File: src/rtl/pipe_ctrl.sv
// pipe_ctrl: pipeline hazard / flush / freeze controller.
// Generates the stage register write enables and bubble-insertion flushes
// from hazard-unit stall requests, branch mispredicts and data-memory waits.
// Optional feature macro: STALL_PERF_EN adds saturating stall_cycles and
// flush_count event counters (ports and logic absent when undefined).
module pipe_ctrl (
    input  logic        clk,
    input  logic        reset,
    input  logic [1:0]  hazard_stall,
    input  logic        br_flush,
    input  logic        mem_busy,
    output logic        pc_write,
    output logic        if_id_write,
    output logic        id_ex_write,
    output logic        ex_mem_write,
    output logic        if_id_flush,
    output logic        id_ex_flush,
`ifdef STALL_PERF_EN
    output logic        stall_active,
    output logic [31:0] stall_cycles,
    output logic [31:0] flush_count
`else
    output logic        stall_active
`endif
);

    typedef enum logic [1:0] {
        ST_RUN    = 2'd0,
        ST_STALL  = 2'd1,
        ST_FREEZE = 2'd2
    } state_t;

    // cnt_r holds the number of bubbles still owed, including the current
    // STALL cycle; saved_r remembers RUN/STALL while the pipe is frozen.
    state_t     state_r;
    state_t     saved_r;
    logic [1:0] cnt_r;
    logic       pend_r;

    state_t     state_nxt_s;
    state_t     saved_nxt_s;
    state_t     eff_state_s;
    logic [1:0] cnt_nxt_s;
    logic       pend_nxt_s;
    logic       flush_apply_s;

    // State, bubble count, saved state and pending flush registers.
    always_ff @(posedge clk or posedge reset) begin
        if (reset) begin
            state_r <= ST_RUN;
            saved_r <= ST_RUN;
            cnt_r   <= 2'd0;
            pend_r  <= 1'b0;
        end else begin
            state_r <= state_nxt_s;
            saved_r <= saved_nxt_s;
            cnt_r   <= cnt_nxt_s;
            pend_r  <= pend_nxt_s;
        end
    end

    // Next-state and output decode, priority: memory wait, flush, stall, new hazard.
    always_comb begin
        state_nxt_s   = state_r;
        saved_nxt_s   = saved_r;
        cnt_nxt_s     = cnt_r;
        pend_nxt_s    = pend_r;
        flush_apply_s = 1'b0;
        pc_write      = 1'b1;
        if_id_write   = 1'b1;
        id_ex_write   = 1'b1;
        ex_mem_write  = 1'b1;
        if_id_flush   = 1'b0;
        id_ex_flush   = 1'b0;
        stall_active  = 1'b0;
        eff_state_s   = (state_r == ST_FREEZE) ? saved_r : state_r;

        if (reset) begin
            // Idle outputs while reset is held, regardless of requests.
            state_nxt_s = ST_RUN;
        end else if (mem_busy) begin
            pc_write     = 1'b0;
            if_id_write  = 1'b0;
            id_ex_write  = 1'b0;
            ex_mem_write = 1'b0;
            state_nxt_s  = ST_FREEZE;
            pend_nxt_s   = pend_r | br_flush;
            if (state_r != ST_FREEZE) begin
                saved_nxt_s = state_r;
            end else begin
                saved_nxt_s = saved_r;
            end
        end else if (br_flush || pend_r) begin
            // Wrong-path squash; any owed bubbles are cancelled.
            if_id_flush   = 1'b1;
            id_ex_flush   = 1'b1;
            flush_apply_s = 1'b1;
            state_nxt_s   = ST_RUN;
            saved_nxt_s   = ST_RUN;
            cnt_nxt_s     = 2'd0;
            pend_nxt_s    = 1'b0;
        end else begin
            case (eff_state_s)
                ST_STALL: begin
                    pc_write     = 1'b0;
                    if_id_write  = 1'b0;
                    id_ex_flush  = 1'b1;
                    stall_active = 1'b1;
                    if (cnt_r > 2'd1) begin
                        state_nxt_s = ST_STALL;
                        cnt_nxt_s   = cnt_r - 2'd1;
                    end else begin
                        state_nxt_s = ST_RUN;
                        cnt_nxt_s   = 2'd0;
                    end
                end
                ST_RUN: begin
                    if (hazard_stall != 2'd0) begin
                        pc_write     = 1'b0;
                        if_id_write  = 1'b0;
                        id_ex_flush  = 1'b1;
                        stall_active = 1'b1;
                        if (hazard_stall == 2'd1) begin
                            state_nxt_s = ST_RUN;
                            cnt_nxt_s   = 2'd0;
                        end else begin
                            // Requests of 2 and 3 both owe one more bubble.
                            state_nxt_s = ST_STALL;
                            cnt_nxt_s   = 2'd1;
                        end
                    end else begin
                        state_nxt_s = ST_RUN;
                        cnt_nxt_s   = 2'd0;
                    end
                end
                default: begin
                    state_nxt_s = ST_RUN;
                    cnt_nxt_s   = 2'd0;
                end
            endcase
        end
    end

`ifdef STALL_PERF_EN
    logic [31:0] stall_cycles_r;
    logic [31:0] flush_count_r;

    // Saturating event counters for stall bubbles and applied flushes.
    always_ff @(posedge clk or posedge reset) begin
        if (reset) begin
            stall_cycles_r <= 32'd0;
            flush_count_r  <= 32'd0;
        end else begin
            if (stall_active && (stall_cycles_r != 32'hFFFF_FFFF)) begin
                stall_cycles_r <= stall_cycles_r + 32'd1;
            end else begin
                stall_cycles_r <= stall_cycles_r;
            end
            if (flush_apply_s && (flush_count_r != 32'hFFFF_FFFF)) begin
                flush_count_r <= flush_count_r + 32'd1;
            end else begin
                flush_count_r <= flush_count_r;
            end
        end
    end

    assign stall_cycles = stall_cycles_r;
    assign flush_count  = flush_count_r;
`endif

endmodule

File: config.mk
export PLATFORM = ihp-sg13g2
export DESIGN_NAME = pipe_ctrl
export DESIGN_NICKNAME = d
export VERILOG_FILES = /design/src/rtl/pipe_ctrl.sv
export SDC_FILE = /design/constraint.sdc
export NUM_CORES = 1
export LEC_CHECK = 0
export BUFFER_PORTS_ARGS = -buffer_cell sg13g2_buf_2
export CORE_AREA = 30 30 93 96
export CTS_CLUSTER_SIZE = 8
export DETAILED_ROUTE_END_ITERATION = 7
export DIE_AREA = 0 0 123 126
export SKIP_CTS_REPAIR_TIMING = 1
export SYNTH_ARGS = -nofsm -noshare
export SYNTH_HDL_FRONTEND = slang
export SYNTH_SLANG_ARGS = --single-unit
File: constraint.sdc
create_clock -name clk -period 1.1 [get_ports clk]
set_clock_uncertainty 0.15 [all_clocks]
set_input_delay 0.165 -clock clk [delete_from_list [all_inputs] [get_ports clk]]
set_output_delay 0.165 -clock clk [all_outputs]
set_load 0.1 [all_outputs]
After elaboration in Yosys (flattened, before gate mapping)
Index checks and enable logic that the tools add are counted.
{"block": "op_classes", "mux": 34, "n_eq_ne": 5, "n_bitwise": 3, "n_addsub": 1, "n_reduce_logical": 7, "order_cmp": 1}
{"cell": "$mux 1", "count": 20}
{"cell": "$mux 2", "count": 10}
{"cell": "$pmux 2 s2", "count": 2}
{"cell": "$eq 2x1->1 const B", "count": 2}
{"cell": "$pmux 1 s2", "count": 2}
{"cell": "$reduce_and 2->1", "count": 2}
{"cell": "$reduce_bool 2->1", "count": 2}
{"cell": "$reduce_and 3->1", "count": 1}
{"cell": "$eq 2x2->1 const B", "count": 1}
{"cell": "$gt 2x1->1 const B", "count": 1}
{"cell": "$logic_not 2->1", "count": 1}
{"cell": "$ne 2x1->1 const B", "count": 1}
{"cell": "$ne 2x2->1 const B", "count": 1}
{"cell": "$not 1->1", "count": 2}
{"cell": "$sub 2x1->2 const B", "count": 1}
{"cell": "$logic_or 1x1->1", "count": 1}
{"cell": "$or 1x1->1", "count": 1}
{"block": "totals", "in_bits": 6, "reg_bits": 7, "out_inout_bits": 7, "word_cells": 55}

Logic depth before layout (Yosys ltp)
Gate-level depths: netlist of run 1.
{"block": "depth", "word_depth": 7, "depth_mapped": 5, "mapped_depth_nobuf": 4}

Least setup slack after synthesis of run 1
Ideal clock, no wire load.
{"block": "synth_path", "path_type": "reg2out", "startpoint": "register state_r[1]", "endpoint": "output pc_write", "path_stages_with_launch": 6, "required_ps": 785, "n_path_buf": 1, "arrival_time_ps": 1816, "setup_slack_ps": -1031, "path_cell_list": "dfrbpq_1 -> mux2_1 -> o21ai_1 -> nor3_1 -> o21ai_1 -> buf_1"}
{"block": "synth_between", "elab_chain_len": 7, "elab_cells_between_ends": 8}
{"element": "start: declaration", "line_no": "35", "rtl": "state_t state_r;"}
{"element": "start signal: assignment", "line_no": "55", "rtl": "state_r <= state_nxt_s;"}
{"element": "$eq 2x2->1", "line_no": "76", "rtl": "eff_state_s = (state_r == ST_FREEZE) ? saved_r : state_r;"}
{"element": "$mux 2 *", "line_no": "76"}
{"element": "$eq 2x1->1 / $logic_not 2->1 (equally long branches)"}
{"element": "$pmux 1 s2 *"}
{"element": "$mux 1 * (3 in series)"}
{"element": "end: declaration", "line_no": "12", "rtl": "output logic pc_write,"}
Mark *: on every way between the ends. The rest lies on a longest branch, timed or not.

Worst setup path after layout of run 1
{"block": "layout_path", "startpoint": "register state_r[1]", "endpoint": "output pc_write"}
{"block": "layout_between", "elab_chain_len": 7, "elab_cells_between_ends": 8}
{"element": "$eq 2x2->1", "line_no": "76"}
{"element": "$mux 2 *", "line_no": "76"}
{"element": "$eq 2x1->1 / $logic_not 2->1 (equally long branches)", "line_no": "103", "rtl": "case (eff_state_s)"}
{"element": "$pmux 1 s2 *", "line_no": "103"}
{"element": "$mux 1 *", "line_no": "93", "rtl": "end else if (br_flush || pend_r) begin"}
{"element": "$mux 1 *", "line_no": "81", "rtl": "end else if (mem_busy) begin"}
{"element": "$mux 1 *", "line_no": "78", "rtl": "if (reset) begin"}
Marked as above.

==> results of run 1 <==
Yosys cell counts:
master / count / area (µm²)
o21ai_1: 10 / 90.7
a21oi_1: 5 / 45.4
dfrbpq_1: 7 / 343
nand2_1: 6 / 43.5
nor2b_1: 2 / 18.1
nor2_1: 6 / 43.5
and2_1: 1 / 9.07
nor2_2: 1 / 10.9
inv_1: 6 / 32.7
a22oi_1: 1 / 10.8
buf_1: 2 / 14.5
nand2b_1: 1 / 9.07
or2_1: 2 / 18.1
and4_1: 1 / 14.5
mux2_1: 1 / 18.1
nor3_1: 1 / 9.07
layout make-up:
type	count	area, µm²
flip-flops and latches	7	345
clock inverters	1	5.44
clock buffers	3	27.2
repair buffers	26	401
multi-input cells	38	357
inverters	6	34.5
fillers	277	2840
sequential cells by signal (all words and copies together) (netlist names):
| register | flops |
|---|---|
| cnt_r | 2 |
| pend_r | 1 |
| saved_r | 2 |
| state_r | 2 |
power by group through the flow:
stage	Clock [mW]	Combinational (mW)	Sequential (mW)
after detailed placement	0	0.158	0.367
after floorplan	0	0.0891	0.367
final	0.113	0.161	0.363
after CTS	0.117	0.158	0.363
after global placement	0	0.155	0.367
after global routing	0.129	0.170	0.363
kinds of logic after synthesis:
logic type,after synthesis
and+or+nand+nor,21
AOI/OAI and AO/OA,16
DFF,7
muxes,1
buffers and inverters,8
path summary, 6_finish.rpt:
check                      slack, ps  depth (start not counted)    endpoint
max                             -240                          6    pc_write
max reg2reg                      110                          5    cnt_r[0]
max in group asynchronous        490                          3    cnt_r[1]
min reg2reg                      160                          2    cnt_r[1]
min in group asynchronous        240                          3  state_r[1]
min                               50                          3  state_r[1]
routing by layer:
layer	global-route usage	vias to the layer above	part of all wire
Metal1	-	237	-
Metal3	0.0234	6	0.38
Metal2	0.0523	189	0.57
Metal5	0	-	0
Metal4	0	0	0.051
per-stage QoR:
step	setup TNS, ps	util	hold slack [ps]	instance area (µm²)
after floorplan	-1940	-	113	775
after global placement	-148	0.278	124	1110
after detailed placement	-269	0.278	138	1110
after CTS	-943	0.286	39.7	1150
after global routing	-1290	0.292	39.4	1170
final	-845	0.292	47.2	1170
worst register-to-register path, stage delays in order, from the launching register on:
cell      delay [ps]
dfrbpq_2         190
buf_1            110
and2_1           120
a22oi_1           60
nand2b_1         130
o21ai_1          110
==> reports/qor.txt, run 1 <==
CP Class -> reg -> out
Status -> finished, violations left
Largest net degree at the start of global routing -> 6
Slew margin rel. -> 0.913
Clock Sinks -> 7
Initial DRC Count -> 55
H-tree levels -> 1
Max-fanout violation count -> 0
Maximum fanout along the worst path -> 2
Avg Cell Area, Syn -> 13.8 µm²
Total Power -> 0.638 mW
Largest family of logic cells by synthesized area -> simple AND/OR/NAND/NOR gates
Simple-gate share of the synthesized area -> 0.241
Later-pin clock latency in the skew report -> 150 ps
Most frequent cells in the layout -> buf_1 (12), buf_2 (11), o21ai_1 (10)
Gate power share -> 0.253
Worst EP arrival -> 1020 ps
Yosys warns -> 1
Worst Slack Setup Final -> -237 ps
DIE AREA -> 15500 µm²
Routed len/inst -> 23.2 µm
DP Wirelength -> 1600 µm
FF+latch count, synth -> 7
Clock root cell -> buf_2
Cell variety after synth -> 16
DRT Wirelength -> 1880 µm
Gp weighted congestion -> 0.496
Layout cell share with drive strength beyond 1 -> 0.296
Gr ovfl total -> 0
Xor and xnor area share after synthesis -> 0
Number of antenna violations at the first check in global routing -> 0
Switch Pwr -> 0.156 mW
Most common cell on crit path -> o21ai_1
Worst setup SP type -> register
Crit-path leading delay family -> buffers and inverters
Crit end category -> output port
Vias -> 432
RSZ-0062 raised after global routing -> yes
Hold path start -> mem_busy
Peak supply drop -> 2480 µV
DP Cell Count -> 76
DR WL Metal4 -> 96 µm
Tmin final -> 1340 ps
Flop pwr share -> 0.569
Setup WS pre-CTS -> -102 ps
Sw Ratio -> 0.244
Failing checks -> setup timing
# rows -> 17
Crit path from -> state_r[1]
CP max stage cell -> dfrbpq_2
Final Hold Viols -> 0
Clk buf depth -> 2
Clock transition at path regs -> 40 ps
Chip height -> 126 µm
Share of total power in the clock network -> 0.178
Sequential element share of the synthesized area -> 0.469
Mapped cell area -> 731 µm²
CP cell instances -> mux2_1, o21ai_1, nor3_1, o21ai_1, buf_4, buf_16
Area Growth Syn to Fin -> 60.0%
FF-to-FF Start -> state_r[1]
Syn nets -> 59
Standby leakage power -> 186 nW
Drt drc -> 0
N_taps -> 0
Metal3 wire length -> 706 µm
Vias in the first global route -> 474
First-pass GRT wire length -> 2920 µm
Final Net Count -> 88
Worst-Margin Slew -> 219 ps
Compound-Gate Fraction of Synth Area -> 0.201
Drt pass-1 iters -> 4
Final setup violation count -> 4
Upper clock frequency limit -> 0.748 GHz
Core footprint -> 4010 µm²
Total track usage -> 0.0180
# port buffers -> 12
P per Cell Area -> 545 nW/µm²
Final Max Tran Viols -> 0
Initial Util -> 0.182
CTS Buf Count -> 3
Ant. Diodes -> 0
Crit path buf inv count -> 2
Vias per cell -> 5.33
Most common cell after layout, fill and taps aside -> buf_1
Post-Syn Instances -> 53
Metal2 Routed Length -> 1080 µm
Crit-path max cell delay -> 190 ps
Int Power -> 0.482 mW
Worst path required time -> 780 ps
Mux cell area share after synthesis -> 0.0248
TritonCTS clock tree -> built
Hold Path Class -> in -> reg
Final cell count without fillers -> 81
Die W -> 123 µm
ANT nets after route -> 0
Ports -> 13
Fin crit share -> 1.22
Max cap viols -> 0
(Power assumes the default switching activity.)
==> run 2: changes to the inputs <==
==> constraint.sdc (replaced) <==
create_clock -name clk -period 1.5 [get_ports clk]
set_clock_uncertainty 0.15 [all_clocks]
set_input_delay 0.225 -clock clk [delete_from_list [all_inputs] [get_ports clk]]
set_output_delay 0.225 -clock clk [all_outputs]
set_load 0.1 [all_outputs]
==> run 2 against run 1 <==
Effect of this change: the flow now finishes without violations; core utilization down 4.1 points; global-route usage down 0.27 points; combinational power down 39%; sequential power down 26%; setup slack better by 330 ps.
==> reports/qor.txt, run 2 (synthesis gave the netlist of run 1 again) <==
Status -> finished clean
First-pass GRT wire length -> 2510 µm
Later-pin clock latency in the skew report -> 150 ps
Final hold slack -> 126 ps
Int Power -> 0.339 mW
H-tree levels -> 1
DR WL Metal4 -> 8 µm
Largest net degree at the start of global routing -> 7
Share of total power in the clock network -> 0.185
Slew margin rel. -> 0.912
Most common cell after layout, fill and taps aside -> buf_2
Maximum fanout along the worst path -> 5
Final cell count without fillers -> 72
Reg2reg end -> cnt_r[0]
CP cell instances -> mux2_1, o21ai_1, nor3_1, o21ai_1, buf_2, buf_8
Most common cell on crit path -> o21ai_1
Crit path from -> state_r[1]
Initial Util -> 0.182
Tmin final -> 1410 ps
Drt pass-1 iters -> 4
Hold Path Class -> in -> reg
Setup WS pre-CTS -> 135 ps
Layout cell share with drive strength beyond 1 -> 0.278
Metal3 wire length -> 851 µm
Upper clock frequency limit -> 0.710 GHz
Routed len/inst -> 23.1 µm
Worst setup SP type -> register
ANT nets after route -> 0
Drt drc -> 0
CP max stage cell -> dfrbpq_2
# rows -> 17
Metal2 Routed Length -> 801 µm
CTS Buf Count -> 3
Chip height -> 126 µm
Most frequent cells in the layout -> buf_2 (12), o21ai_1 (10), inv_1 (7)
Standby leakage power -> 191 nW
DP Cell Count -> 66
Clock transition at path regs -> 50 ps
FF-to-FF Start -> pend_r
Cells on worst reg2reg path -> 4
Worst Slack Setup Final -> 91.9 ps
Final Cell Area -> 1010 µm²
DRT Wirelength -> 1660 µm
Gp weighted congestion -> 0.498
Clock Sinks -> 7
Final Net Count -> 79
Die W -> 123 µm
Max-fanout violation count -> 0
# port buffers -> 12
Worst path required time -> 1120 ps
Number of antenna violations at the first check in global routing -> 0
Initial DRC Count -> 5
Switch Pwr -> 0.109 mW
Vias -> 392
Worst-Margin Slew -> 222 ps
N_taps -> 0
Crit path capture -> if_id_write
Gate power share -> 0.218
Gr ovfl total -> 0
Vias in the first global route -> 408
DP Wirelength -> 1440 µm
Ant. Diodes -> 0
Clk buf depth -> 2
Clock root cell -> buf_2
Worst EP arrival -> 1030 ps
Crit-path max cell delay -> 220 ps
Peak supply drop -> 2270 µV
Vias per cell -> 5.44
Total Power -> 0.448 mW
CP Class -> reg -> out
Max cap viols -> 0
TritonCTS clock tree -> built
R2r setup slk -> 580 ps
RSZ-0062 raised after global routing -> no
Sw Ratio -> 0.243
P per Cell Area -> 445 nW/µm²
Hold path start -> mem_busy
Core footprint -> 4010 µm²
Final Max Tran Viols -> 0
Fin crit share -> 0.939
Ports -> 13
Total track usage -> 0.0153
Final setup violation count -> 0
Crit end category -> output port
DIE AREA -> 15500 µm²
Flop pwr share -> 0.597
Cell Area, Placed -> 929 µm²
Largest regs -> cnt_r: 2 flops, saved_r: 2 flops, state_r: 2 flops
Area Growth Syn to Fin -> 37.7%
Final Hold Viols -> 0
run 2: metrics by stage:
| stage | util | TNS (ps) |
|---|---|---|
| floorplan | - | -833 |
| global placement | 0.232 | 0 |
| detailed placement | 0.232 | 0 |
| CTS | 0.240 | -46.3 |
| global route | 0.251 | 0 |
| finish | 0.251 | 0 |
run 2: power by group through the flow:
stage | logic [mW] | registers (mW) | clock network (mW)
after global placement | 0.0896 | 0.270 | 0
final | 0.0978 | 0.267 | 0.0830
after detailed placement | 0.0907 | 0.271 | 0
after floorplan | 0.0628 | 0.269 | 0
after CTS | 0.0908 | 0.267 | 0.0859
after global routing | 0.104 | 0.268 | 0.0938
run 2: layout make-up:
| type | instances | area (µm²) |
|---|---|---|
| Clock buffer | 3 | 27.2 |
| Clock inverter | 1 | 5.44 |
| Sequential cell | 7 | 345 |
| Timing Repair Buffer | 17 | 249 |
| Multi-Input combinational cell | 38 | 348 |
| Inverter | 6 | 32.7 |
| Fill cell | 290 | 3000 |
run 2: critical path: cells and delay by family (launching register included):
kind | cells | cell delay (ps)
flops | 1 | 220
buf+inv | 2 | 220
mux | 1 | 170
simple gates | 1 | 70
compound gates | 2 | 210
run 2: how the worst min path moves through the flow:
stage,end,slack (ps),cells past startpoint
finish,state_r[1],130,3
global route,pend_r,130,3
CTS,pend_r,120,3
detailed placement,cnt_r[1],130,2
global placement,cnt_r[1],130,2
floorplan,cnt_r[1],110,2
run 2: layer usage:
layer   GRT usage  vias up  share of wire
Metal4          0        0         0.0048
Metal1          -      218              -
Metal5          0        -              0
Metal3     0.0306        4           0.51
Metal2     0.0302      170           0.48
==> run 3: changes to the inputs <==
--- a/config.mk
+++ b/config.mk
@@ -5,11 +5,12 @@
 export SDC_FILE = /design/constraint.sdc
 export NUM_CORES = 1
 export LEC_CHECK = 0
+export ABC_AREA = 1
 export BUFFER_PORTS_ARGS = -buffer_cell sg13g2_buf_2
-export CORE_AREA = 30 30 93 96
+export CORE_AREA = 18 18 81 84
 export CTS_CLUSTER_SIZE = 8
 export DETAILED_ROUTE_END_ITERATION = 7
-export DIE_AREA = 0 0 123 126
+export DIE_AREA = 0 0 99 102
 export SKIP_CTS_REPAIR_TIMING = 1
 export SYNTH_ARGS = -nofsm -noshare
 export SYNTH_HDL_FRONTEND = slang
==> run 3 against run 2 <==
Effect of this change: clock power grew 4.7%; critical path depth up 1; hold slack lost 53 ps; count of clock-buffer cells in the layout unchanged; setup slack worse by 7.7 ps; final area down 14%; cell count decreased by 4.2%; critical endpoint unchanged; highest routed layer is now Metal3.
==> reports/qor.txt, run 3 <==
Ant. Diodes -> 0
Clock Sinks -> 7
Die W -> 99 µm
Clk buf depth -> 2
Largest net degree at the start of global routing -> 7
Clock transition at path regs -> 50 ps
Status -> finished clean
FF-to-FF Start -> state_r[1]
Hold Path Class -> in -> reg
Area of the multi-input gates -> 327 µm²
Switch Pwr -> 0.115 mW
Share of the synthesized area in the top cell type -> 0.468
Final Hold Viols -> 0
Worst setup SP type -> register
R2r setup slk -> 570 ps
Initial DRC Count -> 22
Layout cell share with drive strength beyond 1 -> 0.377
Largest cells by area after synthesis -> dfrbpq_1 (47%), nand2_1 (9.9%), nand3_1 (6.2%), nor2_2 (5.9%), a21oi_1 (5.0%)
Worst path required time -> 1120 ps
Drt drc -> 0
Gr ovfl total -> 0
Maximum fanout along the worst path -> 5
Slew margin rel. -> 0.914
Mapped cell area -> 733 µm²
Worst-Margin Slew -> 217 ps
Worst Slack Setup Final -> 84.3 ps
Top cells by count, synth -> nand2_1 (10), dfrbpq_1 (7), inv_1 (5), nand3_1 (5)
Avg Cell Area, Syn -> 13.6 µm²
CTS Buf Count -> 3
Share of total power in the clock network -> 0.196
Reg2reg end -> cnt_r[0]
Flop pwr share -> 0.610
Gate power share -> 0.194
TritonCTS clock tree -> built
Fin Setup TNS -> 0 ps
Post-synth top flop -> dfrbpq_1
Post-Syn Instances -> 54
Final Net Count -> 76
Upper clock frequency limit -> 0.706 GHz
H-tree levels -> 1
Final Max Tran Viols -> 0
Number of antenna violations at the first check in global routing -> 0
Cells on worst reg2reg path -> 6
Clock root cell -> buf_2
FF+latch count, synth -> 7
P per Cell Area -> 508 nW/µm²
# port buffers -> 12
Worst EP arrival -> 1040 ps
Most common cell after layout, fill and taps aside -> buf_2
Area Growth Syn to Fin -> 18.8%
Peak supply drop -> 3150 µV
Routed len/inst -> 19.3 µm
Vias per cell -> 5.16
Storage element area -> 343 µm²
Crit end category -> output port
Most frequent cells in the layout -> buf_2 (15), nand2_1 (10), dfrbpq_1 (7)
RSZ-0062 raised after global routing -> no
Total track usage -> 0.0211
Vias -> 356
Chip height -> 102 µm
Gp weighted congestion -> 0.467
Max cap viols -> 0
Largest area contributor in the netlist -> dfrbpq_1
DP Wirelength -> 1140 µm
Yosys warns -> 1
Core footprint -> 4010 µm²
Initial Util -> 0.183
ANT nets after route -> 0
Hold path depth -> 2
Count leader, synth -> nand2_1
Max-fanout violation count -> 0
Hold path start -> reset
Vias in the first global route -> 398
Final hold slack -> 73.4 ps
Final core occ -> 0.217
Largest regs -> cnt_r: 2 flops, saved_r: 2 flops, state_r: 2 flops
Hold Crit Endpoint -> state_r[1]
First-pass GRT wire length -> 2280 µm
Fin crit share -> 0.944
Syn nets -> 60
Final cell count without fillers -> 69
DIE AREA -> 10100 µm²
DP Cell Count -> 65
# rows -> 17
N_taps -> 0
Sequential element share of the synthesized area -> 0.468
Tmin final -> 1420 ps
Standby leakage power -> 197 nW
CP Class -> reg -> out
DRT Wirelength -> 1330 µm
# fillers -> 294
Int Power -> 0.327 mW
Setup WS pre-CTS -> 229 ps
Sw Ratio -> 0.260
Final setup violation count -> 0
Cell variety after synth -> 16
Ports -> 13
Drt pass-1 iters -> 4
Later-pin clock latency in the skew report -> 150 ps
-- run 3: routing by layer --
layer,vias to the layer above,routed length [µm],track usage
Metal1,203,-,-
Metal2,153,744,0.0498
Metal3,0,586,0.0357
Metal4,0,0,0
Metal5,-,0,0
-- run 3: worst max-delay path: stages, from the launching register on --
cell	delay, ps
dfrbpq_1	230
nand2_2	50
nand2_1	70
nor3_1	90
nand2b_1	120
nor2_1	60
nor2_2	60
buf_2	220
-- run 3: kinds of logic (layout without fill, tap and decap cells) --
kind of cell           Yosys count  count (layout)  share of synthesized area
AOI/OAI and AO/OA                7               7                     0.0866
buffers and inverters           10              25                     0.0916
DFF                              7               7                      0.468
and+or+nand+nor                 30              30                      0.354
-- run 3: worst max path at each step --
stage / from / endpoint / slack, ps / cells past startpoint
global route: state_r[1] / pc_write / 3 / 7
finish: state_r[1] / if_id_write / 80 / 7
global placement: reset / stall_active / 220 / 6
CTS: state_r[1] / if_id_write / 80 / 7
detailed placement: reset / stall_active / 230 / 6
floorplan: state_r[1] / pc_write / 40 / 7
-- run 3: power groups by stage --
| stage | clock (mW) | combinational [mW] | sequential (mW) |
|---|---|---|---|
| 4_1_cts | 0.0870 | 0.0868 | 0.270 |
| 3_3_place_gp | 0 | 0.0861 | 0.273 |
| 2_1_floorplan | 0 | 0.0720 | 0.272 |
| 3_5_place_dp | 0 | 0.0867 | 0.273 |
| 5_1_grt | 0.0943 | 0.0924 | 0.271 |
| 6_report | 0.0869 | 0.0859 | 0.270 |
-- run 3: metrics by stage --
stage / cell area (µm²) / power (mW)
floorplan: 753 / 0.344
finish: 871 / 0.443
detailed placement: 838 / 0.360
global route: 871 / 0.457
global placement: 838 / 0.359
CTS: 871 / 0.444
-- run 3: final cells by class --
cell class                      instances  area share
Clock buffer                            3      0.0313
Clock inverter                          1     0.00625
Inverter                                8      0.0604
Multi-Input combinational cell         37       0.375
Sequential cell                         7       0.394
Timing Repair Buffer                   13       0.133
